## src/rtl/hazard_pkg.sv

```systemverilog
// Shared definitions for the 5-stage pipeline hazard controller:
// FSM encodings, register-index width and the hardwired-zero register.
package hazard_pkg;

    localparam int REG_W = 5;

    localparam logic [REG_W-1:0] ZERO_REG = 5'd0;

    localparam logic [0:0] ST_RUN      = 1'b0;
    localparam logic [0:0] ST_MEM_WAIT = 1'b1;

    // True when an enabled source operand names the given destination register.
    function automatic logic src_match(
        input logic             use_src,
        input logic [REG_W-1:0] src,
        input logic [REG_W-1:0] dst
    );
        return use_src && (src == dst);
    endfunction

endpackage

```

## src/rtl/sat_counter.sv

```systemverilog
// Saturating up-counter with synchronous clear (clear wins over inc).
module sat_counter #(
    parameter int W = 16
) (
    input  logic         clk,
    input  logic         rst_n,
    input  logic         inc,
    input  logic         clear,
    output logic [W-1:0] count
);

    localparam logic [W-1:0] MAX_VAL = {W{1'b1}};
    localparam logic [W-1:0] ONE_VAL = W'(1);

    // Counter state: async reset, sync clear, increment until all-ones.
    always_ff @(posedge clk or negedge rst_n) begin
        if (!rst_n) begin
            count <= {W{1'b0}};
        end else if (clear) begin
            count <= {W{1'b0}};
        end else if (inc && (count != MAX_VAL)) begin
            count <= count + ONE_VAL;
        end else begin
            count <= count;
        end
    end

endmodule

```

## src/rtl/hazard_ctrl.sv

```systemverilog
// Hold/clear sequencing for the PC and the IF/ID, ID/EX, EX/MEM, MEM/WB
// registers: memory wait > branch flush > mult/div stall > load-use stall.
module hazard_ctrl
    import hazard_pkg::*;
#(
    parameter int MD_LAT      = 4,
    parameter int MEM_TIMEOUT = 64,
    parameter int CNT_W       = 16
) (
    input  logic             clk,
    input  logic             rst_n,
    input  logic [4:0]       id_rs,
    input  logic [4:0]       id_rt,
    input  logic             id_use_rs,
    input  logic             id_use_rt,
    input  logic             id_use_hilo,
    input  logic             ex_mem_read,
    input  logic [4:0]       ex_rt,
    input  logic             ex_branch_taken,
    input  logic             ex_md_start,
    input  logic             mem_req,
    input  logic             mem_ready,
    output logic             hold_pc,
    output logic             hold_if_id,
    output logic             clear_if_id,
    output logic             hold_id_ex,
    output logic             clear_id_ex,
    output logic             hold_ex_mem,
    output logic             clear_mem_wb,
    output logic             md_busy,
    output logic             mem_err,
    output logic [CNT_W-1:0] stall_cnt
);

    localparam int MD_W   = (MD_LAT > 2) ? $clog2(MD_LAT) : 1;
    localparam int WAIT_W = $clog2(MEM_TIMEOUT + 1);

    localparam logic [MD_W-1:0]   MD_LOAD   = MD_W'(MD_LAT - 1);
    localparam logic [MD_W-1:0]   MD_ONE    = MD_W'(1);
    localparam logic [MD_W-1:0]   MD_ZERO   = MD_W'(0);
    localparam logic [WAIT_W-1:0] WAIT_LAST = WAIT_W'(MEM_TIMEOUT - 1);

    logic [0:0]        state_r;
    logic [0:0]        state_nxt_s;
    logic [MD_W-1:0]   md_cnt_r;
    logic [WAIT_W-1:0] wait_cnt_s;
    logic              mem_err_r;
    logic              memstall_s;
    logic              branch_s;
    logic              md_stall_s;
    logic              load_use_s;

    assign memstall_s = mem_req && !mem_ready;
    assign branch_s   = ex_branch_taken && !memstall_s;
    assign md_busy    = (md_cnt_r != MD_ZERO);
    assign md_stall_s = md_busy && id_use_hilo && !memstall_s && !ex_branch_taken;
    assign load_use_s = ex_mem_read && (ex_rt != ZERO_REG)
                        && (src_match(id_use_rs, id_rs, ex_rt) || src_match(id_use_rt, id_rt, ex_rt))
                        && !memstall_s && !ex_branch_taken && !md_stall_s;
    assign mem_err    = mem_err_r;

    // Next-state logic for the memory wait FSM.
    always_comb begin
        state_nxt_s = ST_RUN;
        case (state_r)
            ST_RUN: begin
                if (memstall_s) begin
                    state_nxt_s = ST_MEM_WAIT;
                end else begin
                    state_nxt_s = ST_RUN;
                end
            end
            ST_MEM_WAIT: begin
                if (mem_ready || !mem_req) begin
                    state_nxt_s = ST_RUN;
                end else begin
                    state_nxt_s = ST_MEM_WAIT;
                end
            end
            default: state_nxt_s = ST_RUN;
        endcase
    end

    // FSM state register.
    always_ff @(posedge clk or negedge rst_n) begin
        if (!rst_n) begin
            state_r <= ST_RUN;
        end else begin
            state_r <= state_nxt_s;
        end
    end

    // Mult/div occupancy; keeps draining while the pipeline is frozen by memory.
    always_ff @(posedge clk or negedge rst_n) begin
        if (!rst_n) begin
            md_cnt_r <= MD_ZERO;
        end else if (ex_md_start && !memstall_s) begin
            md_cnt_r <= MD_LOAD;
        end else if (md_cnt_r != MD_ZERO) begin
            md_cnt_r <= md_cnt_r - MD_ONE;
        end else begin
            md_cnt_r <= md_cnt_r;
        end
    end

    // Consecutive wait cycles; the count restarts whenever memory stops stalling.
    sat_counter #(
        .W(WAIT_W)
    ) u_wait_cnt (
        .clk   (clk),
        .rst_n (rst_n),
        .inc   (memstall_s),
        .clear (!memstall_s),
        .count (wait_cnt_s)
    );

    // Sticky timeout flag, set on the edge that completes the MEM_TIMEOUT-th wait.
    always_ff @(posedge clk or negedge rst_n) begin
        if (!rst_n) begin
            mem_err_r <= 1'b0;
        end else if (memstall_s && (wait_cnt_s >= WAIT_LAST)) begin
            mem_err_r <= 1'b1;
        end else begin
            mem_err_r <= mem_err_r;
        end
    end

    sat_counter #(
        .W(CNT_W)
    ) u_stall_cnt (
        .clk   (clk),
        .rst_n (rst_n),
        .inc   (hold_pc),
        .clear (1'b0),
        .count (stall_cnt)
    );

    // Prioritised stage controls; reset forces every stage register to clear.
    always_comb begin
        hold_pc      = 1'b0;
        hold_if_id   = 1'b0;
        clear_if_id  = 1'b0;
        hold_id_ex   = 1'b0;
        clear_id_ex  = 1'b0;
        hold_ex_mem  = 1'b0;
        clear_mem_wb = 1'b0;
        if (!rst_n) begin
            clear_if_id  = 1'b1;
            clear_id_ex  = 1'b1;
            clear_mem_wb = 1'b1;
        end else if (memstall_s) begin
            hold_pc      = 1'b1;
            hold_if_id   = 1'b1;
            hold_id_ex   = 1'b1;
            hold_ex_mem  = 1'b1;
            clear_mem_wb = 1'b1;
        end else if (branch_s) begin
            clear_if_id  = 1'b1;
            clear_id_ex  = 1'b1;
        end else if (md_stall_s || load_use_s) begin
            hold_pc      = 1'b1;
            hold_if_id   = 1'b1;
            clear_id_ex  = 1'b1;
        end else begin
            hold_pc      = 1'b0;
        end
    end

endmodule
```

## config.mk

```make
export PLATFORM = ihp-sg13g2
export DESIGN_NAME = hazard_ctrl
export DESIGN_NICKNAME = d
export VERILOG_FILES = /design/src/rtl/hazard_pkg.sv /design/src/rtl/sat_counter.sv /design/src/rtl/hazard_ctrl.sv
export SDC_FILE = /design/constraint.sdc
export NUM_CORES = 1
export LEC_CHECK = 0
export BUFFER_PORTS_ARGS = -buffer_cell sg13g2_buf_1
export CORE_ASPECT_RATIO = 1.75
export CORE_MARGIN = 20
export CORE_UTILIZATION = 27
export CTS_BUF_LIST = sg13g2_buf_8
export CTS_CLUSTER_SIZE = 5
export DETAILED_ROUTE_END_ITERATION = 16
export PLACE_DENSITY = 0.54
export SLEW_MARGIN = 0
export SYNTH_ARGS = -nofsm -noshare
export SYNTH_HDL_FRONTEND = slang
export SYNTH_SLANG_ARGS = --single-unit
```

## constraint.sdc

```tcl
create_clock -name clk -period 2.72 [get_ports clk]
set_clock_uncertainty 0.05 [all_clocks]
set_input_delay 0 -clock clk [delete_from_list [all_inputs] [get_ports clk]]
set_output_delay 0 -clock clk [all_outputs]
set_load 0.01 [all_outputs]
```

==> impl_metrics.yaml, run 1 <==
cts:
  ctsHoldBuffers: 0
  cts_sinks: 26
  cts_root_buf: "buf_8"
  cts_made_buffers: 5
  cts-resized-gates: 0
  ctsLongestPathBuffers: 2
  ctsHtreeMaxLevel: 2
  cts_tree: "done"
  clkLatencyLatePin_ps: 140
  clkTransAtPathRegs_ps: 30
  postCtsSetupBuffers: 0
global_route:
  grt_usage_pct: 4.07
  grt_pass1_wl_um: 8670
  grt_max_degree: 9
  overflow: 0
  grt_pass1_vias: 1276
  antenna_found_initial: 0
logic_synthesis:
  synth_cells: 152
  synth.most_common_cell: "dfrbpq_1"
  ys.warnings.count: 1
  yosys-top-cells-count: "dfrbpq_1 (26), xor2_1 (23), nand2_1 (11), nor2_1 (10), inv_1 (9)"
  synthDominantCellAreaShare_pct: 47.1
  ys_types: 32
  syn-num-nets: 177
  synth_ff_type: "dfrbpq_1"
  ys_seq_elements: 26
  synthTopCellsByArea: "dfrbpq_1 (47%), xor2_1 (12%), a21oi_2 (4.3%)"
  avgSynthCellArea_um2: 17.8
  yosysSeqAreaShare_pct: 47.1
  synth_top_cell_by_area: "dfrbpq_1"
  synth_area_mm2: 0.00270
setup_path:
  crit_arrival_ps: 1790
  worstPathMaxFanout: 8
  r2r_start: "u_stall_cnt.count[1]$_DFFE_PN0P_"
  cp-endpoint: "u_stall_cnt.count[2]$_DFFE_PN0P_"
  slowest_stage: "nand4_1"
  start_kind: "flip-flop"
  worstPathCellList: "and4_2 > nand4_1 > nor4_2 > or4_1 > buf_1 > a21oi_1 > xor2_1"
  critPathRequiredTime_ps: 2690
  r2r_setup_slack_ps: 900
  max_stage_delay_ps: 280
  timing.rr.end: "u_stall_cnt.count[2]$_DFFE_PN0P_"
  crit_path_start: "u_stall_cnt.count[1]$_DFFE_PN0P_"
  r2r_cells: 7
  critPathKind: "flip-flop to flip-flop"
  critPathCaptureType: "flip-flop"
status:
  run_status: "complete, no violations"
floorplan:
  num_rows: 34
  die_w_um: 116
  design.die.area_mm2: 0.0199
  core_area_mm2: 0.00969
  tap_cells: 0
  io_pins: 50
  die_height_um: 172
  initial_utilization_pct: 27.9
sta:
  fin_setup_tns_ps: 0
  drv_fanout: 0
  fin_crit_sh_pct: 67.0
  rsz0062_at_grt: "no"
  worst_pin_slew_ps: 277
  slew_headroom_pct: 88.9
  layout_min_cycle_time_ps: 1820
  hold_viol: 0
  setup_viol: 0
  finalMaxSlewViolations: 0
  fmax_mhz: 549
place:
  port_buffers: 49
  gp_congestion: 0.500
  place_area_mm2: 0.00297
  place_hpwl_um: 4470
final_layout:
  post_route_cells_drive_above_1_share_pct: 8.61
  syn2layout_area_growth_pct: 14.8
  final_nets: 234
  fill_cells: 674
  final_cell_area_mm2: 0.00310
  antenna-diode-count: 0
routing:
  drc_errors: 0
  drt-metal2-wl_um: 3430
  dr.pass1.iters: 4
  drtIter0Drc: 39
  top_layer: "Metal4"
  post_drt_via_cell_ratio: 5.59
  via_count: 1169
  detail-route-antenna-nets: 0
  wl_metal4_um: 15
  wire_per_inst_um: 26.1
  totalWireLength_um: 5450
  wl_metal3_um: 2010
power_and_ir_drop:
  ir_drop_mv: 1.35
  power.total_mw: 0.996
  leakage_nw: 417
  p_per_area_mw_per_mm2: 321
min_path:
  hold_class: "input port to flip-flop"
flow_run:
  drv_cap: 0
worst max-delay path, delay by kind of cell, from the launching register on:
family	cells	cell delay, ps
buffers and inverters	1	230
DFF	1	230
xor gates and xnor gates	1	110
AOI/OAI and AO/OA	1	120
and+or+nand+nor	4	960
power by group:
part	internal [mW]	total, mW	switching [mW]
clock network	0.138	0.233	0.0950
registers	0.589	0.634	0.0441
logic	0.0607	0.129	0.0683
total	0.788	0.996	0.207
final cells by class:
| class | instances | area [µm²] | area share, % |
|---|---|---|---|
| clock buffer | 5 | 118 | 3.80 |
| clock inverter | 2 | 10.9 | 0.351 |
| inverter | 9 | 49.0 | 1.58 |
| multi-input combinational | 111 | 1240 | 40.1 |
| sequential | 26 | 1270 | 41.1 |
| timing repair buffer | 56 | 406 | 13.1 |
logic make-up (layout without fill, tap and decap cells):
logic type | after synthesis | count (layout) | synth area share, %
flip-flops | 26 | 26 | 47.1
buffers and inverters | 15 | 72 | 6.85
AO/OA/AOI/OAI | 26 | 26 | 10.8
multiplexers | 1 | 1 | 0.671
AND/OR/NAND/NOR | 56 | 56 | 19.5
XOR/XNOR | 28 | 28 | 15.0
layer usage:
metal / vias to the layer above / global-route usage (%)
Metal3: 6 / 5.44
Metal4: 0 / 0
Metal5: - / 0
Metal1: 649 / -
Metal2: 514 / 11.9
how the worst min path moves through the flow:
stage	startpoint	endpoint	slack [ps]	depth (start not counted)
global route	ex_md_start	md_cnt_r[0]$_DFFE_PN0P_	20	2
detailed placement	ex_md_start	md_cnt_r[1]$_DFFE_PN0P_	160	3
global placement	ex_md_start	md_cnt_r[0]$_DFFE_PN0P_	160	2
floorplan	rst_n	clear_id_ex	-9	1
CTS	ex_md_start	md_cnt_r[1]$_DFFE_PN0P_	4	3
finish	ex_md_start	md_cnt_r[1]$_DFFE_PN0P_	6	3
placed cells by master (no fill, tap or decap):
master / count
buf_1: 56
dfrbpq_1: 26
xor2_1: 23
nand2_1: 11
inv_1: 11
nor2_1: 10
a21oi_2: 8
o21ai_1: 7
nand3_1: 7
a21oi_1: 7
xnor2_1: 5
buf_8: 5
nand2b_1: 4
or2_1: 3
nor4_1: 3
nand4_1: 3
nor2b_1: 2
or4_1: 2
and2_1: 2
a22oi_1: 2
nor3_1: 2
nand3b_1: 1
and4_2: 1
or3_1: 1
mux2_1: 1
nor4_2: 1
a21o_2: 1
a21o_1: 1
or2_2: 1
and4_1: 1
nand2_2: 1
metrics by stage:
stage          util [%]  std cells  worst slack (ps)  hold WS (ps)
2_1_floorplan         -        152              1250         -8.59
3_3_place_gp       30.7        202               946           164
3_5_place_dp       30.7        202               906           160
4_1_cts            32.0        209               885          4.02
5_1_grt            32.0        209               726          20.8
6_report           32.0        209               898          5.53
sequential cells by signal (all words and copies together), names as in the netlist:
register and flops:
u_wait_cnt.count 7, mem_err 1, u_stall_cnt.count 16, md_cnt_r 2
Note: power is estimated with default switching activity, not from simulation.
==> inputs of run 2 (changes only) <==
--- a/config.mk
+++ b/config.mk
@@ -12,7 +12,7 @@
 export CTS_BUF_LIST = sg13g2_buf_8
 export CTS_CLUSTER_SIZE = 5
 export DETAILED_ROUTE_END_ITERATION = 16
-export PLACE_DENSITY = 0.54
+export PLACE_DENSITY = 0.56
 export SLEW_MARGIN = 0
 export SYNTH_ARGS = -nofsm -noshare
 export SYNTH_HDL_FRONTEND = slang
==> constraint.sdc (replaced) <==
create_clock -name clk -period 1.6 [get_ports clk]
set_clock_uncertainty 0.05 [all_clocks]
set_input_delay 0 -clock clk [delete_from_list [all_inputs] [get_ports clk]]
set_output_delay 0 -clock clk [all_outputs]
set_load 0.01 [all_outputs]
==> run 2 against run 1 <==
  * Utilization rose by 0.67 points
  * Critical path depth did not move
  * Setup slack got worse by 770 ps
  * Maximum frequency rose by 24%
  * Non-clock buffer count rose by 5
  * Largest power group unchanged
  * Sequential power rose by 67%
  * Clock power rose by 67%
  * Sequential share of layout area fell by 0.85 points
  * Global-route usage rose by 0.057 points
  * Combinational power rose by 98%
  * Via count fell by 2.0%
==> impl_metrics.yaml, run 2 (synthesis gave the netlist of run 1 again) <==
routing:
  dr.pass1.iters: 4
  via_count: 1146
  wl_metal4_um: 97
  totalWireLength_um: 5510
  wire_per_inst_um: 25.7
  drtIter0Drc: 38
  drc_errors: 0
  wl_metal3_um: 1890
  post_drt_via_cell_ratio: 5.36
  drt-metal2-wl_um: 3520
  top_layer: "Metal4"
  detail-route-antenna-nets: 0
setup_path:
  worstPathMaxFanout: 5
  critPathTopFamily: "simple AND/OR/NAND/NOR gates"
  crit_arrival_ps: 1450
  start_kind: "flip-flop"
  path_buf_inv: 1
  slowest_stage: "dfrbpq_1"
  worstPathCellList: "and4_2 > nand4_1 > buf_1 > or3_1 > nor4_1 > nor2_1 > mux2_1"
  critPathRequiredTime_ps: 1580
  max_stage_delay_ps: 220
  critPathCaptureType: "flip-flop"
  critPathKind: "flip-flop to flip-flop"
sta:
  fin_crit_sh_pct: 91.9
  finalHoldWorstSlack_ps: 105
  drv_fanout: 0
  setup_viol: 0
  rsz0062_at_grt: "no"
  worst_pin_slew_ps: 265
  hold_viol: 0
  fin_setup_tns_ps: 0
  finalMaxSlewViolations: 0
  layout_min_cycle_time_ps: 1470
  slew_headroom_pct: 89.5
  fmax_mhz: 680
global_route:
  grt_usage_pct: 4.13
  antenna_found_initial: 0
  grt_pass1_vias: 1239
  overflow: 0
  grt_pass1_wl_um: 8600
  grt_max_degree: 9
cts:
  clkLatencyLatePin_ps: 140
  ctsLongestPathBuffers: 2
  cts_sinks: 26
  clkTransAtPathRegs_ps: 30
  cts_tree: "done"
  cts_root_buf: "buf_8"
  cts_made_buffers: 5
  ctsHtreeMaxLevel: 2
final_layout:
  syn2layout_area_growth_pct: 17.2
  post_route_cells_drive_above_1_share_pct: 9.81
  antenna-diode-count: 0
  largestRegisters: "u_stall_cnt.count x16, u_wait_cnt.count x7, md_cnt_r x2"
  final_cell_area_mm2: 0.00317
  final_nets: 239
  fill_cells: 677
  largest_register_ff_count: 16
  final_cell_mix: "buf_1 (57), dfrbpq_1 (26), xor2_1 (23), nand2_1 (11), inv_1 (11)"
  largest_register: "u_stall_cnt.count"
  mostFrequentLayoutCell: "buf_1"
floorplan:
  die_height_um: 172
  tap_cells: 0
  io_pins: 50
  initial_utilization_pct: 27.9
  core_area_mm2: 0.00969
  num_rows: 34
  design.die.area_mm2: 0.0199
  die_w_um: 116
place:
  port_buffers: 49
  place_hpwl_um: 4650
  gp_congestion: 0.515
  place_area_mm2: 0.00302
power_and_ir_drop:
  leakage_nw: 413
  power.total_mw: 1.70
  p_per_area_mw_per_mm2: 537
  ir_drop_mv: 4.49
min_path:
  hold_class: "input port to asynchronous set/reset pin"
flow_run:
  drv_cap: 0
status:
  run_status: "complete, no violations"
[run 2: cell types whose count changed in the layout (fill, tap and decap cells not counted)]
| cell | delta |
|---|---|
| buf_2 | +2 |
| buf_1 | +1 |
| buf_8 | +1 |
| dlygate4sd3_1 | +1 |
[run 2: area by class of cell]
type | instances | area [µm²] | share of cell area [%]
Clock buffer | 5 | 118 | 3.72
Clock inverter | 2 | 10.9 | 0.344
Inverter | 9 | 49.0 | 1.55
Multi-Input combinational cell | 111 | 1240 | 39.3
Sequential cell | 26 | 1270 | 40.2
Timing Repair Buffer | 61 | 472 | 14.9
[run 2: routing by layer]
layer   up-vias  global-route usage [%]
Metal4        0                       0
Metal3       10                    5.00
Metal2      475                    12.8
Metal1      661                       -
Metal5        -                       0
[run 2: path summary, 6_finish.rpt]
| path | start | to | slack (ps) | cells after the start |
|---|---|---|---|---|
| min reg2reg | u_stall_cnt.count[9]$_DFFE_PN0P_ | u_stall_cnt.count[9]$_DFFE_PN0P_ | 240 | 1 |
| min in group clk | mem_req | md_cnt_r[1]$_DFFE_PN0P_ | 120 | 4 |
| max reg2reg | u_stall_cnt.count[2]$_DFFE_PN0P_ | u_stall_cnt.count[14]$_DFFE_PN0P_ | 130 | 7 |
| max | u_stall_cnt.count[2]$_DFFE_PN0P_ | u_stall_cnt.count[14]$_DFFE_PN0P_ | 130 | 7 |
| min | rst_n | u_stall_cnt.count[13]$_DFFE_PN0P_ | 100 | 1 |
| max in group asynchronous | rst_n | md_cnt_r[0]$_DFFE_PN0P_ | 980 | 3 |
[run 2: worst reg2reg max path, stage by stage (launching register included)]
cell	delay, ps
dfrbpq_1	220
and4_2	220
nand4_1	170
buf_1	130
or3_1	170
nor4_1	160
nor2_1	90
mux2_1	140
[run 2: through the flow]
stage	utilization (%)	setup WS [ps]	instances
CTS	32.7	72.1	214
global route	32.7	49.6	214
detailed placement	31.2	85.4	206
floorplan	-	128	152
finish	32.7	130	214
global placement	31.2	127	206
[run 2: power by group]
part / switching, mW / total, mW / internal (mW)
logic: 0.141 / 0.256 / 0.116
registers: 0.0545 / 1.06 / 1.00
clock network: 0.154 / 0.389 / 0.234
[run 2: repair_timing]
item,in CTS,in global routing
gates resized for setup,0,2
setup buffers,0,0
hold buffers,1,0
hold endpoints to repair,2,0
endpoints found under the setup margin,0,7
==> inputs of run 3 (changes only) <==
--- a/config.mk
+++ b/config.mk
@@ -12,7 +12,7 @@
 export CTS_BUF_LIST = sg13g2_buf_8
 export CTS_CLUSTER_SIZE = 5
 export DETAILED_ROUTE_END_ITERATION = 16
-export PLACE_DENSITY = 0.56
+export PLACE_DENSITY = 0.54
 export SLEW_MARGIN = 0
 export SYNTH_ARGS = -nofsm -noshare
 export SYNTH_HDL_FRONTEND = slang
==> constraint.sdc (replaced) <==
create_clock -name clk -period 1.4 [get_ports clk]
set_clock_uncertainty 0.05 [all_clocks]
set_input_delay 0 -clock clk [delete_from_list [all_inputs] [get_ports clk]]
set_output_delay 0 -clock clk [all_outputs]
set_load 0.01 [all_outputs]
==> run 3 against run 2 <==
  * Worst hold slack worse by 14 ps
  * Final cell count is 7.0% higher
  * Sequential share of layout area is 1.6 points lower
  * First-iteration DRC count is 24% higher
  * Global-route usage is 0.30 points lower
  * Critical path depth stayed put
  * Via count is 7.4% higher
  * Setup slack worse by 54 ps
  * Final area is 4.2% higher
  * Critical endpoint is now u_stall_cnt.count[4]$_DFFE_PN0P_
==> impl_metrics.yaml, run 3 (synthesis gave the netlist of run 1 again) <==
floorplan:
  die_height_um: 172
  num_rows: 34
  core_area_mm2: 0.00969
  initial_utilization_pct: 27.9
  die_w_um: 116
  tap_cells: 0
  design.die.area_mm2: 0.0199
  io_pins: 50
routing:
  totalWireLength_um: 5470
  via_count: 1231
  dr.pass1.iters: 4
  drc_errors: 0
  wire_per_inst_um: 23.9
  detail-route-antenna-nets: 0
  drtIter0Drc: 47
  post_drt_via_cell_ratio: 5.38
sta:
  slew_headroom_pct: 90.6
  worst_pin_slew_ps: 236
  setup_viol: 0
  fin_crit_sh_pct: 94.6
  layout_min_cycle_time_ps: 1320
  finalMaxSlewViolations: 0
  finalHoldWorstSlack_ps: 90.7
  rsz0062_at_grt: "yes"
  fmax_mhz: 755
  hold_viol: 0
  drv_fanout: 0
  finalWorstSetupSlack_ps: 76.0
cts:
  clkTransAtPathRegs_ps: 30
  ctsLongestPathBuffers: 2
  cts_made_buffers: 5
  ctsHtreeMaxLevel: 2
  cts_root_buf: "buf_8"
  cts_tree: "done"
  cts_sinks: 26
  clkLatencyLatePin_ps: 150
place:
  port_buffers: 49
  pre_cts_ws_ps: 46.8
  place_hpwl_um: 4580
  place_area_mm2: 0.00310
  gp_congestion: 0.567
setup_path:
  critPathKind: "flip-flop to flip-flop"
  r2r_start: "u_stall_cnt.count[1]$_DFFE_PN0P_"
  start_kind: "flip-flop"
  worstPathMaxFanout: 5
  critPathCaptureType: "flip-flop"
  crit_arrival_ps: 1300
  critPathRequiredTime_ps: 1370
  crit_path_start: "u_stall_cnt.count[1]$_DFFE_PN0P_"
final_layout:
  final_cell_mix: "buf_1 (72), dfrbpq_1 (25), xor2_1 (23), nand2_1 (11), inv_1 (11)"
  largest_register: "u_stall_cnt.count"
  final_cell_area_mm2: 0.00330
  largest_register_ff_count: 16
  syn2layout_area_growth_pct: 22.1
  post_route_cells_drive_above_1_share_pct: 10.0
  mostFrequentLayoutCell: "buf_1"
  largestRegisters: "u_stall_cnt.count x16, u_wait_cnt.count x7, md_cnt_r x2"
  utilization_pct: 34.1
  antenna-diode-count: 0
  final_nets: 254
global_route:
  grt_usage_pct: 3.84
  antenna_found_initial: 0
  overflow: 0
  grt_pass1_vias: 1233
  grt_pass1_wl_um: 8270
  grt_max_degree: 9
power_and_ir_drop:
  power.total_mw: 1.99
  ir_drop_mv: 2.33
  p_per_area_mw_per_mm2: 602
  leakage_nw: 409
status:
  run_status: "complete, no violations"
min_path:
  hold_class: "input port to flip-flop"
  min_from: "mem_req"
flow_run:
  drv_cap: 0
## run 3: worst max-delay path, cell delays in order, from the launching register on
cell      delay [ps]
dfrbpq_2         180
and4_2           190
nand4_1          170
nor4_2           150
or4_1            170
buf_2            120
a21oi_1           80
xor2_1           100
## run 3: stage by stage
stage | instances | TNS, ps
finish | 229 | 0
detailed placement | 216 | 0
global route | 229 | -18.5
floorplan | 152 | 0
global placement | 216 | 0
CTS | 224 | 0
## run 3: final cells by class
type / count / area (µm²)
sequential: 26 / 1280
multi-input combinational: 111 / 1250
clock inverter: 2 / 10.9
fill: 651 / 6380
timing repair buffer: 76 / 595
inverter: 9 / 49.0
clock buffer: 5 / 118
## run 3: worst paths after layout
kind / slack, ps / end / depth (start not counted)
setup / recovery: 80 / u_stall_cnt.count[4]$_DFFE_PN0P_ / 7
hold / removal: 90 / md_cnt_r[1]$_DFFE_PN0P_ / 4
setup reg to reg: 80 / u_stall_cnt.count[4]$_DFFE_PN0P_ / 7
hold reg to reg: 240 / u_stall_cnt.count[9]$_DFFE_PN0P_ / 1
max in group asynchronous: 520 / u_stall_cnt.count[8]$_DFFE_PN0P_ / 4
min in group asynchronous: 250 / md_cnt_r[1]$_DFFE_PN0P_ / 2
## run 3: report_power, final
part,switching (mW),internal [mW]
Sequential,0.0407,1.15
Clock,0.187,0.268
Combinational,0.194,0.152
Total,0.421,1.57
## run 3: layer usage
metal / part of all wire (%) / routed length (µm) / track usage, %
Metal2: 60 / 3280 / 11.4
Metal3: 40 / 2170 / 4.98
Metal4: 0.47 / 26 / 0
Metal5: 0 / 0 / 0
## run 3: what timing repair did
action / in CTS / in global routing
endpoints found under the hold margin: 2 / 0
endpoints found under the setup margin: 0 / 11
gates resized for setup: 0 / 3
setup buffers: 0 / 5
hold buffers: 1 / 0
